==> src/rtl/mult_pkg.sv <==
// Shared definitions for the repeated-addition multiplier (datapath and control FSM).
package mult_pkg;

  localparam int MULT_WIDTH  = 16;
  localparam int MULT_PWIDTH = 2 * MULT_WIDTH;

  // Control strobes issued by the FSM each cycle.
  typedef struct packed {
    logic lda;
    logic ldb;
    logic clrp;
    logic ldp;
    logic decb;
  } strobe_t;

endpackage

==> src/rtl/mult_datapath_if.sv <==
// Bus between the multiplier control FSM (master) and the datapath (slave).
interface mult_datapath_if
  import mult_pkg::*;
#(
  parameter int WIDTH  = MULT_WIDTH,
  parameter int PWIDTH = MULT_PWIDTH
) ();

  logic [WIDTH-1:0]  data_in;
  strobe_t           strb;
  logic              eqz;
  logic [PWIDTH-1:0] prod;
  logic              ovf;

  modport master (output data_in, strb, input  eqz, prod, ovf);
  modport slave  (input  data_in, strb, output eqz, prod, ovf);

endinterface

==> src/rtl/mult_down_counter.sv <==
// Multiplier/loop counter B: parallel load, saturating decrement, zero flag.
module mult_down_counter #(
  parameter int WIDTH = 16
) (
  input  logic             clk,
  input  logic             rst_n,
  input  logic             load,
  input  logic             dec,
  input  logic [WIDTH-1:0] din,
  output logic [WIDTH-1:0] cnt,
  output logic             zero
);

  // Decrement that sticks at zero instead of wrapping.
  function automatic logic [WIDTH-1:0] sat_dec(input logic [WIDTH-1:0] x);
    return (x == '0) ? x : x - 1'b1;
  endfunction

  always_ff @(posedge clk or negedge rst_n) begin
    if (!rst_n) begin
      cnt <= '0;
    end else if (load) begin
      cnt <= din;
    end else if (dec) begin
      cnt <= sat_dec(cnt);
    end
  end

  assign zero = (cnt == '0);

endmodule

==> src/rtl/mult_datapath.sv <==
// Repeated-addition multiplier datapath: A, B (down counter) and accumulator P.
// PWIDTH must be at least WIDTH; below 2*WIDTH the product can wrap and sets ovf.
module mult_datapath
  import mult_pkg::*;
#(
  parameter int WIDTH  = MULT_WIDTH,
  parameter int PWIDTH = MULT_PWIDTH
) (
  input logic            clk,
  input logic            rst_n,
  mult_datapath_if.slave bus
);

  logic [WIDTH-1:0]  a_q;
  logic [WIDTH-1:0]  b_q;
  logic [PWIDTH-1:0] p_q;
  logic              ovf_q;
  logic              eqz;
  logic [PWIDTH:0]   sum;

  // Untruncated P + A; the extra top bit is the carry out of PWIDTH.
  function automatic logic [PWIDTH:0] acc_add(input logic [PWIDTH-1:0] p,
                                              input logic [WIDTH-1:0]  a);
    return {1'b0, p} + {{(PWIDTH + 1 - WIDTH){1'b0}}, a};
  endfunction

  mult_down_counter #(.WIDTH(WIDTH)) u_bcnt (
    .clk   (clk),
    .rst_n (rst_n),
    .load  (bus.strb.ldb),
    .dec   (bus.strb.decb),
    .din   (bus.data_in),
    .cnt   (b_q),
    .zero  (eqz)
  );

  always_ff @(posedge clk or negedge rst_n) begin
    if (!rst_n) begin
      a_q <= '0;
    end else if (bus.strb.lda) begin
      a_q <= bus.data_in;
    end
  end

  assign sum = acc_add(p_q, a_q);

  // eqz here is the pre-edge B, so a zero multiplier never accumulates.
  always_ff @(posedge clk or negedge rst_n) begin
    if (!rst_n) begin
      p_q   <= '0;
      ovf_q <= 1'b0;
    end else if (bus.strb.clrp) begin
      p_q   <= '0;
      ovf_q <= 1'b0;
    end else if (bus.strb.ldp && !eqz) begin
      p_q <= sum[PWIDTH-1:0];
      if (sum[PWIDTH]) begin
        ovf_q <= 1'b1;
      end
    end
  end

  assign bus.eqz  = eqz;
  assign bus.prod = p_q;
  assign bus.ovf  = ovf_q;

endmodule

==> src/flat_wrapper.sv <==
// flat-port wrapper written by rule: the top's interface ports become plain ports
module mult_datapath_flat import mult_pkg::*;
#(
  parameter int WIDTH  = MULT_WIDTH,
  parameter int PWIDTH = MULT_PWIDTH
)
  (clk, rst_n, bus_data_in, bus_strb, bus_eqz, bus_prod, bus_ovf);
  mult_datapath_if #(.WIDTH(WIDTH), .PWIDTH(PWIDTH)) bus_i ();
  input logic clk;
  input logic rst_n;
  input wire logic [$bits(bus_i.data_in)-1:0] bus_data_in;
  input wire logic [$bits(bus_i.strb)-1:0] bus_strb;
  output wire logic [$bits(bus_i.eqz)-1:0] bus_eqz;
  output wire logic [$bits(bus_i.prod)-1:0] bus_prod;
  output wire logic [$bits(bus_i.ovf)-1:0] bus_ovf;
  assign bus_i.data_in = bus_data_in;
  assign bus_i.strb = bus_strb;
  assign bus_eqz = bus_i.eqz;
  assign bus_prod = bus_i.prod;
  assign bus_ovf = bus_i.ovf;
  mult_datapath #(.WIDTH(WIDTH), .PWIDTH(PWIDTH)) u_core (.clk(clk), .rst_n(rst_n), .bus(bus_i));
endmodule
==> config.mk <==
export PLATFORM = asap7
export DESIGN_NAME = mult_datapath_flat
export DESIGN_NICKNAME = d
export VERILOG_FILES = /design/src/rtl/mult_pkg.sv /design/src/rtl/mult_datapath_if.sv /design/src/rtl/mult_down_counter.sv /design/src/rtl/mult_datapath.sv /design/src/flat_wrapper.sv
export SDC_FILE = /design/constraint.sdc
export NUM_CORES = 1
export LEC_CHECK = 0
export ABC_AREA = 0
export BUFFER_PORTS_ARGS = -buffer_cell BUFx2_ASAP7_75t_R
export CORE_MARGIN = 1.5
export CORE_UTILIZATION = 61
export CORNER = WC
export DETAILED_ROUTE_END_ITERATION = 7
export PLACE_DENSITY = 0.83
export SLEW_MARGIN = 15
export SYNTH_ARGS = -nofsm -noshare
export SYNTH_HDL_FRONTEND = slang
export SYNTH_HIERARCHICAL = 1
export SYNTH_MINIMUM_KEEP_SIZE = 0
export SYNTH_SLANG_ARGS = --single-unit
==> constraint.sdc <==
# times in ps, capacitances in fF
create_clock -name clk -period 1056 [get_ports clk]
set_input_delay 105.6 -clock clk [delete_from_list [all_inputs] [get_ports clk]]
set_output_delay 105.6 -clock clk [all_outputs]
set_load 5 [all_outputs]
==> results of run 1 <==
[sequential cells by signal (all words and copies together) (netlist names)]
register / cells
u_core/u_bcnt/cnt: 16
u_core/bus.ovf: 1
u_core/a_q: 16
u_core/bus.prod: 32
[worst max-delay path by stage]
stage / slack [ps] / cells past startpoint / from / end
CTS: 416 / 8 / u_core/u_bcnt/cnt[0]$_DFFE_PN0P_ / u_core/bus.prod[16]$_DFFE_PN0P_
global placement: 427 / 8 / u_core/u_bcnt/cnt[0]$_DFFE_PN0P_ / u_core/bus.prod[16]$_DFFE_PN0P_
detailed placement: 422 / 8 / u_core/u_bcnt/cnt[0]$_DFFE_PN0P_ / u_core/bus.prod[16]$_DFFE_PN0P_
global route: 392 / 8 / u_core/u_bcnt/cnt[0]$_DFFE_PN0P_ / u_core/bus.prod[16]$_DFFE_PN0P_
floorplan: 446 / 12 / u_core/u_bcnt/cnt[0]$_DFFE_PN0P_ / u_core/bus.ovf$_DFFE_PN0P_
finish: 412 / 8 / u_core/u_bcnt/cnt[0]$_DFFE_PN0P_ / u_core/bus.prod[22]$_DFFE_PN0P_
[metal layers]
metal  vias to the layer above  track usage
M7                           -            0
M6                           0            0
M5                           0       0.0228
M4                          56       0.0264
M3                         430        0.184
M2                        3235        0.211
M1                        2154            -
[power by group]
| group | total (mW) | switching [mW] | internal, mW |
|---|---|---|---|
| logic | 0.0569 | 0.0295 | 0.0267 |
| clock network | 0.0428 | 0.0226 | 0.0201 |
| registers | 0.0596 | 0.0112 | 0.0483 |
| total | 0.159 | 0.0633 | 0.0951 |
[stage by stage]
stage	worst slack (ps)	hold WS (ps)	util	std cells
floorplan	446	77.4	-	652
global placement	427	85.6	0.664	746
detailed placement	422	88.3	0.664	746
CTS	416	36.1	0.678	762
global route	392	32.2	0.678	762
finish	412	39.2	0.678	762
[final cells by class]
| cell class | instances | area, sq um |
|---|---|---|
| Multi-Input combinational cell | 415 | 46.1 |
| Timing Repair Buffer | 60 | 4.39 |
| Sequential cell | 65 | 24.6 |
| Tap cell | 82 | 2.39 |
| Clock buffer | 11 | 1.33 |
| Fill cell | 656 | 40.2 |
| Clock inverter | 5 | 0.437 |
| Tie cell | 65 | 2.84 |
| Inverter | 59 | 2.60 |
[worst register-to-register path, stage by stage, from the launching register on]
cell and delay [ps]:
DFFASRHQNx1_ASAP7_75t_R 129, AND5x2_ASAP7_75t_R 96, AND4x1_ASAP7_75t_R 60, INVx1_ASAP7_75t_R 30, NAND2x1_ASAP7_75t_R 62, BUFx2_ASAP7_75t_R 109, OR2x2_ASAP7_75t_R 65, OR3x1_ASAP7_75t_R 27
AND3x1_ASAP7_75t_R 37
==> results_tabular.tex, run 1 <==
\begin{tabular}{lr}
\hline
Metric & Value \\
\hline
\multicolumn{2}{l}{\textbf{Logic synthesis}} \\
Count of warnings emitted by yosys & 34 \\
Synthesized area per cell & 0.132 sq um \\
Mapped Area & 78.0 sq um \\
Post-Syn Instances & 589 \\
\multicolumn{2}{l}{\textbf{Layout}} \\
Layout-stage area growth over the synthesis result & 8.60\% \\
Commonest cells after routing, fill and taps aside & 65 x DFFASRHQNx1\_ASAP7\_75t\_R, 65 x TIEHIx1\_ASAP7\_75t\_R, 59 x BUFx2\_ASAP7\_75t\_R \\
Final standard cell area without fillers & 84.7 sq um \\
Ant diodes & 0 \\
Final net count & 699 \\
Fraction of final layout cells with drive strength greater than 1 & 0.322 \\
\multicolumn{2}{l}{\textbf{Route}} \\
Detailed-route vias per instance & 7.71 \\
Sum of routed wire length over all layers & 1550 um \\
Number of nets with antenna violations after routing & 0 \\
Starting DRC count in detailed routing & 160 \\
Routed length per instance & 2.03 um \\
Residual DRC count & 0 \\
Total routed wire length on the M2 layer & 573 um \\
First-pass detailed-route iteration total & 4 \\
Number of vias after detailed routing & 5875 \\
Total M3 wirelength after detailed routing & 777 um \\
Routed M4 length & 157 um \\
Highest metal layer with signal wires & M5 \\
\multicolumn{2}{l}{\textbf{Hold path}} \\
Endpoint with the worst hold slack & u\_core/a\_q[1]\$\_DFFE\_PN0P\_ \\
Type of the tightest min-delay check & in2reg \\
Number of cells on the worst hold path & 2 \\
Hold\_sp & bus\_data\_in[1] \\
\multicolumn{2}{l}{\textbf{STA}} \\
Setup violators final & 0 \\
Layout Skew & 7.04 ps \\
Max\_slew headroom & 0.345 \\
Fmax & 1550 MHz \\
Transition at the pin with the smallest max-transition slack & 210 ps \\
Unrepaired setup endpoints after global routing & no \\
Final hold violation count & 0 \\
Setup TNS & 0 ps \\
Max-slew violation total from the final report & 0 \\
Final critical delay including setup and external delays & 644 ps \\
Period utilization & 0.610 \\
\multicolumn{2}{l}{\textbf{Global route}} \\
Overall overflow remaining after global route & 0 \\
Maximum number of pins on one net before global-route repair & 44 \\
Number of global-route vias before repair & 5194 \\
All-layer global routing usage & 0.0911 \\
Wire length of the first global-routing pass & 2510 um \\
\multicolumn{2}{l}{\textbf{CTS}} \\
Clock root buffer & BUFx4\_ASAP7\_75t\_R \\
Number of sinks handled by clock tree synthesis & 65 \\
H-tree Lvls & 3 \\
Number of buffers created by CTS & 9 \\
Clock transition at the registers of the reported paths & 35 ps \\
Worst-Skew Late Latency & 95 ps \\
Setup Buffers After CTS & 0 \\
Max clock buf depth & 2 \\
Number of buffers inserted for hold repair after clock tree synthesis & 0 \\
Resized Gates After CTS & 0 \\
TritonCTS clock tree & done \\
\multicolumn{2}{l}{\textbf{Setup path}} \\
Highest-delay cell along the critical path & DFFASRHQNx1\_ASAP7\_75t\_R \\
Reg-to-reg critical path endpoint & u\_core/bus.prod[22]\$\_DFFE\_PN0P\_ \\
Bufs and invs on worst path & 2 \\
Dominant delay contributor by cell family on the critical path & simple AND/OR/NAND/NOR gates \\
Data arrival at the endpoint of the critical path & 708 ps \\
CP Capture Type & register \\
Max FO, Critical Path & 24 \\
R2r startpoint & u\_core/u\_bcnt/cnt[0]\$\_DFFE\_PN0P\_ \\
Critical-path cell list & AND5x2 -> AND4x1 -> INVx1 -> NAND2x1 -> BUFx2 -> OR2x2 -> OR3x1 -> AND3x1 \\
CP Launch Type & register \\
Setup CP Type & reg2reg \\
Logic depth of the worst register-to-register path & 8 \\
Maximum single-stage delay on the critical path & 129 ps \\
Data required time of the critical path & 1121 ps \\
FF-to-FF setup slack & 412 ps \\
\multicolumn{2}{l}{\textbf{Pwr}} \\
Power density cells & 1880 mW/mm\^{}2 \\
Peak VDD IR & 0.00124 V \\
Leak pwr & 833 nW \\
Pwr Total & 0.159 mW \\
\multicolumn{2}{l}{\textbf{Place}} \\
Number of buffers added on ports & 56 \\
Final GP Congestion & 0.568 \\
Half-perimeter wire length of the detailed placement result & 1180 um \\
Post-detailed-placement cell area & 83.0 sq um \\
\multicolumn{2}{l}{\textbf{Die}} \\
Starting density of the core & 0.624 \\
Die outline area & 205 sq um \\
Die X & 14.3 um \\
Placeable core region & 125 sq um \\
Top-level port count & 57 \\
Chip height & 14.3 um \\
Number of placement rows & 41 \\
\multicolumn{2}{l}{\textbf{Status}} \\
Outcome & complete, no violations \\
\multicolumn{2}{l}{\textbf{Job}} \\
Count of maximum capacitance violations & 0 \\
\hline
\end{tabular}
(Power assumes the default switching activity.)
==> run 2, diff against run 1 <==
==> constraint.sdc (replaced) <==
# times in ps, capacitances in fF
create_clock -name clk -period 620 [get_ports clk]
set_input_delay 62 -clock clk [delete_from_list [all_inputs] [get_ports clk]]
set_output_delay 62 -clock clk [all_outputs]
set_load 5 [all_outputs]
==> run 2 against run 1 <==
- fmax rose by 8.1%
- final area increased by 2.9%
- non-clock buffer count is 33 higher
- first-iteration DRC count decreased by 20%
- power grew 74%
- critical endpoint is now u_core/bus.ovf$_DFFE_PN0P_
- core utilization up 2.0 points
- global-route usage grew 0.25 points
- wire length is 4.8% higher
- highest routed layer unchanged
- critical path type unchanged
- final cell count grew 4.1%
- via count is 3.0% higher
==> results_tabular.tex, run 2 (synthesis gave the netlist of run 1 again) <==
\begin{tabular}{lr}
\hline
Metric & Value \\
\hline
\multicolumn{2}{l}{\textbf{Status}} \\
Outcome & complete, no violations \\
\multicolumn{2}{l}{\textbf{Layout}} \\
Commonest cells after routing, fill and taps aside & 91 x BUFx2\_ASAP7\_75t\_R, 65 x DFFASRHQNx1\_ASAP7\_75t\_R, 65 x TIEHIx1\_ASAP7\_75t\_R \\
Layout-stage area growth over the synthesis result & 11.8\% \\
Fraction of final layout cells with drive strength greater than 1 & 0.352 (+0.0296) \\
Most common library cell in the layout ignoring fill and taps & BUFx2\_ASAP7\_75t\_R \\
Ant diodes & 0 (unchanged) \\
Final net count & 732 (+4.7\%) \\
Multi-input combinational cell area & 46.1 sq um (unchanged) \\
Fill count & 668 (+1.8\%) \\
Largest register FFs & 32 (unchanged) \\
Area taken by flip-flops and latches & 24.6 sq um (unchanged) \\
\multicolumn{2}{l}{\textbf{Hold path}} \\
Type of the tightest min-delay check & in2async \\
\multicolumn{2}{l}{\textbf{Die}} \\
Top-level port count & 57 (unchanged) \\
Chip height & 14.3 um (unchanged) \\
Placeable core region & 125 sq um (unchanged) \\
Starting density of the core & 0.624 (unchanged) \\
Die X & 14.3 um (unchanged) \\
Number of placement rows & 41 (unchanged) \\
Die outline area & 205 sq um (unchanged) \\
\multicolumn{2}{l}{\textbf{Route}} \\
Sum of routed wire length over all layers & 1620 um (+4.8\%) \\
Residual DRC count & 0 (unchanged) \\
First-pass detailed-route iteration total & 4 (unchanged) \\
Number of vias after detailed routing & 6052 (+3.0\%) \\
Starting DRC count in detailed routing & 128 (-20\%) \\
Routed length per instance & 2.04 um (+0.69\%) \\
Detailed-route vias per instance & 7.63 (-1.0\%) \\
Number of nets with antenna violations after routing & 0 (unchanged) \\
\multicolumn{2}{l}{\textbf{Pwr}} \\
Leak pwr & 869 nW (+4.3\%) \\
Power density cells & 3190 mW/mm\^{}2 (+69\%) \\
Peak VDD IR & 0.00219 V (+76\%) \\
\multicolumn{2}{l}{\textbf{CTS}} \\
Clock transition at the registers of the reported paths & 34 ps (about the same) \\
H-tree Lvls & 3 (unchanged) \\
TritonCTS clock tree & done \\
Number of sinks handled by clock tree synthesis & 65 (unchanged) \\
Clock root buffer & BUFx4\_ASAP7\_75t\_R \\
Worst-Skew Late Latency & 93 ps (-2 ps) \\
Number of buffers created by CTS & 9 (unchanged) \\
Resized Gates After CTS & 0 (unchanged) \\
Number of buffers inserted for hold repair after clock tree synthesis & 10 (+10) \\
Max clock buf depth & 2 (unchanged) \\
Setup Buffers After CTS & 0 (unchanged) \\
\multicolumn{2}{l}{\textbf{STA}} \\
Setup TNS & 0 ps (unchanged) \\
Max\_slew headroom & 0.287 (-0.0582) \\
Max-slew violation total from the final report & 0 (unchanged) \\
Final critical delay including setup and external delays & 595 ps (-48.3 ps) \\
Unrepaired setup endpoints after global routing & no \\
Post-route worst setup slack & 24.5 ps (-388 ps) \\
Layout Skew & 7.99 ps (+0.954 ps) \\
Final hold violation count & 0 (unchanged) \\
Transition at the pin with the smallest max-transition slack & 228 ps (+18.6 ps) \\
Period utilization & 0.960 (+0.351) \\
Fmax & 1680 MHz (+8.1\%) \\
Setup violators final & 0 (unchanged) \\
\multicolumn{2}{l}{\textbf{Global route}} \\
All-layer global routing usage & 0.0935 (+0.00247) \\
Maximum number of pins on one net before global-route repair & 47 (+6.8\%) \\
Wire length of the first global-routing pass & 2580 um (+3.0\%) \\
Overall overflow remaining after global route & 0 (unchanged) \\
Number of global-route vias before repair & 5478 (+5.5\%) \\
\multicolumn{2}{l}{\textbf{Job}} \\
Count of maximum capacitance violations & 0 (unchanged) \\
\multicolumn{2}{l}{\textbf{Setup path}} \\
Source of the critical timing path & u\_core/a\_q[1]\$\_DFFE\_PN0P\_ \\
R2r startpoint & u\_core/a\_q[1]\$\_DFFE\_PN0P\_ \\
Max FO, Critical Path & 4 (-83\%) \\
Data required time of the critical path & 677 ps (-444 ps) \\
CP Capture Type & register \\
CP Launch Type & register \\
FF-to-FF setup slack & 25 ps (-388 ps) \\
Setup CP Type & reg2reg \\
Data arrival at the endpoint of the critical path & 652 ps (-56 ps) \\
\multicolumn{2}{l}{\textbf{Place}} \\
Number of buffers added on ports & 56 (unchanged) \\
Pre-CTS setup slack & 35.6 ps (-386 ps) \\
Final GP Congestion & 0.586 (+3.2\%) \\
Half-perimeter wire length of the detailed placement result & 1230 um (+4.5\%) \\
\hline
\end{tabular}
[run 2: cell types whose count changed in the layout (fill, tap and decap cells not counted), sizes merged]
cell,previous run,this run
BUF,71,106
INV,64,60
[run 2: layer usage]
metal | wire [um] | GRT usage | up-vias | part of all wire
M1 | - | - | 2220 | -
M7 | 0 | 0 | - | 0
M5 | 41 | 0.0234 | 0 | 0.025
M2 | 582 | 0.213 | 3331 | 0.36
M6 | 0 | 0 | 0 | 0
M4 | 169 | 0.0236 | 51 | 0.10
M3 | 825 | 0.195 | 450 | 0.51
[run 2: final cells by class]
class,instances,area share
multi-input combinational,415,0.529
sequential,65,0.283
timing repair buffer,93,0.0787
tie,65,0.0326
inverter,59,0.0298
tap,82,0.0274
clock buffer,13,0.0196
clock inverter,1,0.000836
[run 2: per-stage QoR]
step	cells	power, mW	util	area [sq um]	hold slack, ps
2_1_floorplan	652	0.188	-	80.8	33.8
3_3_place_gp	762	0.200	0.674	84.2	86.5
3_5_place_dp	762	0.202	0.674	84.2	87.8
4_1_cts	786	0.277	0.694	86.7	0.0103
5_1_grt	793	0.286	0.698	87.2	18.8
6_report	793	0.278	0.698	87.2	22.0
[run 2: final timing paths]
path | depth (start not counted) | endpoint
setup reg to reg | 9 | u_core/bus.ovf$_DFFE_PN0P_
min in group clk | 3 | u_core/a_q[1]$_DFFE_PN0P_
hold / removal | 2 | u_core/bus.prod[4]$_DFFE_PN0P_
setup / recovery | 9 | u_core/bus.ovf$_DFFE_PN0P_
max in group asynchronous | 3 | u_core/bus.prod[26]$_DFFE_PN0P_
hold reg to reg | 1 | u_core/bus.ovf$_DFFE_PN0P_
[run 2: worst max-delay path, cell delays in order, from the launching register on]
cell and delay, ps:
DFFASRHQNx1_ASAP7_75t_R 114, INVx1_ASAP7_75t_R 37, FAx1_ASAP7_75t_R 46, MAJx2_ASAP7_75t_R 56, OA221x2_ASAP7_75t_R 57, OR4x1_ASAP7_75t_R 69, AO21x1_ASAP7_75t_R 51, AO21x1_ASAP7_75t_R 43
OR4x1_ASAP7_75t_R 64, AOI21x1_ASAP7_75t_R 20
[run 2: power by group]
part	internal, mW	switching, mW	total (mW)
combinational	0.0485	0.0564	0.106
clock	0.0409	0.0339	0.0749
sequential	0.0824	0.0148	0.0973
==> run 3, diff against run 2 <==
--- a/config.mk
+++ b/config.mk
@@ -7,12 +7,12 @@
 export LEC_CHECK = 0
 export ABC_AREA = 0
 export BUFFER_PORTS_ARGS = -buffer_cell BUFx2_ASAP7_75t_R
-export CORE_MARGIN = 1.5
 export CORE_UTILIZATION = 61
 export CORNER = WC
+export CTS_BUF_LIST = BUFx4_ASAP7_75t_R
 export DETAILED_ROUTE_END_ITERATION = 7
 export PLACE_DENSITY = 0.83
-export SLEW_MARGIN = 15
+export SLEW_MARGIN = 0
 export SYNTH_ARGS = -nofsm -noshare
 export SYNTH_HDL_FRONTEND = slang
 export SYNTH_HIERARCHICAL = 1
==> run 3 against run 2 <==
- fmax rose by 0.73%
- power is 3.7% lower
- sequential share of layout area about the same
- hold slack got worse by 15 ps
- clock power decreased by 15%
- final area is essentially flat
- register-to-register slack improved by 4 ps
- global-route usage up 2.1 points
- sequential power shrank 0.9%
- count of clock-buffer cells in the layout is 4 lower
- die area fell by 13%
- core utilization is 0.39 points higher
- highest routed layer unchanged
==> results_tabular.tex, run 3 (synthesis gave the netlist of run 1 again) <==
\begin{tabular}{lr}
\hline
Metric & Value \\
\hline
\multicolumn{2}{l}{\textbf{Status}} \\
Outcome & complete, no violations \\
\multicolumn{2}{l}{\textbf{Pwr}} \\
Power density cells & 3070 mW/mm\^{}2 (-3.8\%) \\
Leak pwr & 864 nW (-0.65\%) \\
Peak VDD IR & 0.00192 V (-12\%) \\
\multicolumn{2}{l}{\textbf{Route}} \\
Routed length per instance & 2.07 um (+1.5\%) \\
Number of vias after detailed routing & 6073 (+0.35\%) \\
Number of nets with antenna violations after routing & 0 (unchanged) \\
Sum of routed wire length over all layers & 1650 um (+2.2\%) \\
Starting DRC count in detailed routing & 122 (-4.7\%) \\
Detailed-route vias per instance & 7.61 (-0.28\%) \\
First-pass detailed-route iteration total & 3 (-1) \\
Residual DRC count & 0 (unchanged) \\
\multicolumn{2}{l}{\textbf{Layout}} \\
Fraction of final layout cells with drive strength greater than 1 & 0.356 (+0.00453) \\
Layout Utilization & 0.702 (+0.00394) \\
Final net count & 735 (+0.41\%) \\
Commonest cells after routing, fill and taps aside & 94 x BUFx2\_ASAP7\_75t\_R, 65 x DFFASRHQNx1\_ASAP7\_75t\_R, 65 x TIEHIx1\_ASAP7\_75t\_R \\
Largest register FFs & 32 (unchanged) \\
Ant diodes & 0 (unchanged) \\
Most common library cell in the layout ignoring fill and taps & BUFx2\_ASAP7\_75t\_R \\
Layout-stage area growth over the synthesis result & 11.9\% (about the same) \\
\multicolumn{2}{l}{\textbf{CTS}} \\
TritonCTS clock tree & done \\
Worst-Skew Late Latency & 94 ps (+2 ps) \\
Clock root buffer & BUFx4\_ASAP7\_75t\_R \\
Number of buffers created by CTS & 9 (unchanged) \\
H-tree Lvls & 3 (unchanged) \\
Number of sinks handled by clock tree synthesis & 65 (unchanged) \\
Clock transition at the registers of the reported paths & 35 ps (about the same) \\
Max clock buf depth & 2 (unchanged) \\
Resized Gates After CTS & 0 (unchanged) \\
Setup Buffers After CTS & 0 (unchanged) \\
\multicolumn{2}{l}{\textbf{STA}} \\
Fmax & 1690 MHz (+0.73\%) \\
Layout Skew & 7.12 ps (-0.870 ps) \\
Unrepaired setup endpoints after global routing & no \\
Transition at the pin with the smallest max-transition slack & 230 ps (+2.06 ps) \\
Period utilization & 0.953 (-0.00697) \\
Setup violators final & 0 (unchanged) \\
Final hold violation count & 0 (unchanged) \\
Max-slew violation total from the final report & 0 (unchanged) \\
Final critical delay including setup and external delays & 591 ps (-4.32 ps) \\
Setup TNS & 0 ps (unchanged) \\
Max\_slew headroom & 0.281 (-0.00644) \\
Post-route worst setup slack & 28.9 ps (+4.32 ps) \\
\multicolumn{2}{l}{\textbf{Global route}} \\
Number of global-route vias before repair & 5633 (+2.8\%) \\
All-layer global routing usage & 0.114 (+0.0209) \\
M3 Use GR & 0.264 (+0.0696) \\
Top Usage Layer GRT & M3 \\
GR Util M4 & 0.0217 (-0.00188) \\
Overall overflow remaining after global route & 0 (unchanged) \\
Wire length of the first global-routing pass & 2670 um (+3.4\%) \\
GRT M2 Usage & 0.231 (+0.0181) \\
Maximum number of pins on one net before global-route repair & 49 (+4.3\%) \\
\multicolumn{2}{l}{\textbf{Setup path}} \\
Dominant delay contributor by cell family on the critical path & compound AO/OA/AOI/OAI gates \\
Highest-delay cell along the critical path & DFFASRHQNx1\_ASAP7\_75t\_R \\
CP Capture Type & register \\
FF-to-FF setup slack & 29 ps (+4 ps) \\
Data arrival at the endpoint of the critical path & 650 ps (-2 ps) \\
Total number of cells along the worst setup path & 9 (unchanged) \\
Critical-path cell list & INVx1 -> FAx1 -> MAJx2 -> OA221x2 -> OR4x1 -> AO21x1 -> AO21x1 -> OR4x1 -> AOI21x1 \\
Data required time of the critical path & 679 ps (+2 ps) \\
Max FO, Critical Path & 4 (unchanged) \\
Maximum single-stage delay on the critical path & 113 ps (about the same) \\
Setup CP Type & reg2reg \\
Logic depth of the worst register-to-register path & 9 (unchanged) \\
CP Launch Type & register \\
Bufs and invs on worst path & 1 (unchanged) \\
\multicolumn{2}{l}{\textbf{Place}} \\
Final GP Congestion & 0.562 (-4.1\%) \\
Half-perimeter wire length of the detailed placement result & 1250 um (+1.5\%) \\
Pre-CTS setup slack & 38.4 ps (+2.82 ps) \\
Number of buffers added on ports & 56 (unchanged) \\
\multicolumn{2}{l}{\textbf{Hold path}} \\
Type of the tightest min-delay check & in2async \\
\multicolumn{2}{l}{\textbf{Die}} \\
Starting density of the core & 0.627 (+0.00300) \\
Placeable core region & 124 sq um (-0.48\%) \\
Top-level port count & 57 (unchanged) \\
Die outline area & 177 sq um (-13\%) \\
Chip height & 13.3 um (-7.0\%) \\
Number of placement rows & 41 (unchanged) \\
Die X & 13.3 um (-7.0\%) \\
\multicolumn{2}{l}{\textbf{Job}} \\
Count of maximum capacitance violations & 0 (unchanged) \\
\hline
\end{tabular}
[run 3: path summary, 6_finish.rpt]
path                                            start                          endpoint
setup / recovery            u_core/a_q[1]$_DFFE_PN0P_        u_core/bus.ovf$_DFFE_PN0P_
hold / removal                                  rst_n   u_core/bus.prod[25]$_DFFE_PN0P_
setup reg to reg            u_core/a_q[1]$_DFFE_PN0P_        u_core/bus.ovf$_DFFE_PN0P_
hold reg to reg            u_core/bus.ovf$_DFFE_PN0P_        u_core/bus.ovf$_DFFE_PN0P_
max in group asynchronous                       rst_n  u_core/u_bcnt/cnt[3]$_DFFE_PN0P_
min in group clk                       bus_data_in[2]         u_core/a_q[2]$_DFFE_PN0P_
[run 3: final cells by class]
cell class                      count  area (sq um)
Inverter                           59          2.60
Tie cell                           65          2.84
Multi-Input combinational cell    415          46.1
Clock buffer                        9         0.919
Clock inverter                      7         0.744
Sequential cell                    65          24.6
Fill cell                         641          37.0
Tap cell                           82          2.39
Timing Repair Buffer               96          7.06
[run 3: layer usage]
layer  wire length [um]  part of all wire  vias to the layer above
M1                    -                 -                     2225
M2                  535              0.32                     3383
M3                  931              0.56                      416
M4                  137             0.083                       49
M5                   50             0.030                        0
M6                    0                 0                        0
M7                    0                 0                        -
[run 3: power breakdown]
part / leakage (nW) / internal [mW] / total [mW] / switching (mW)
Combinational: 697 / 0.0489 / 0.107 / 0.0576
Clock: 22.8 / 0.0242 / 0.0640 / 0.0397
Sequential: 144 / 0.0823 / 0.0964 / 0.0140
[run 3: repair_timing]
action	in CTS	in global routing
endpoints found under the setup margin	0	0
hold buffers	15	1
hold endpoints to repair	16	1
[run 3: metrics by stage]
stage / instance area, sq um / hold WS [ps] / total power [mW] / instances
finish: 87.3 / 6.70 / 0.268 / 798
detailed placement: 84.5 / 87.6 / 0.203 / 766
CTS: 87.2 / 0.717 / 0.266 / 797
global route: 87.3 / 5.07 / 0.276 / 798
floorplan: 80.8 / 33.8 / 0.188 / 652
global placement: 84.5 / 85.7 / 0.201 / 766
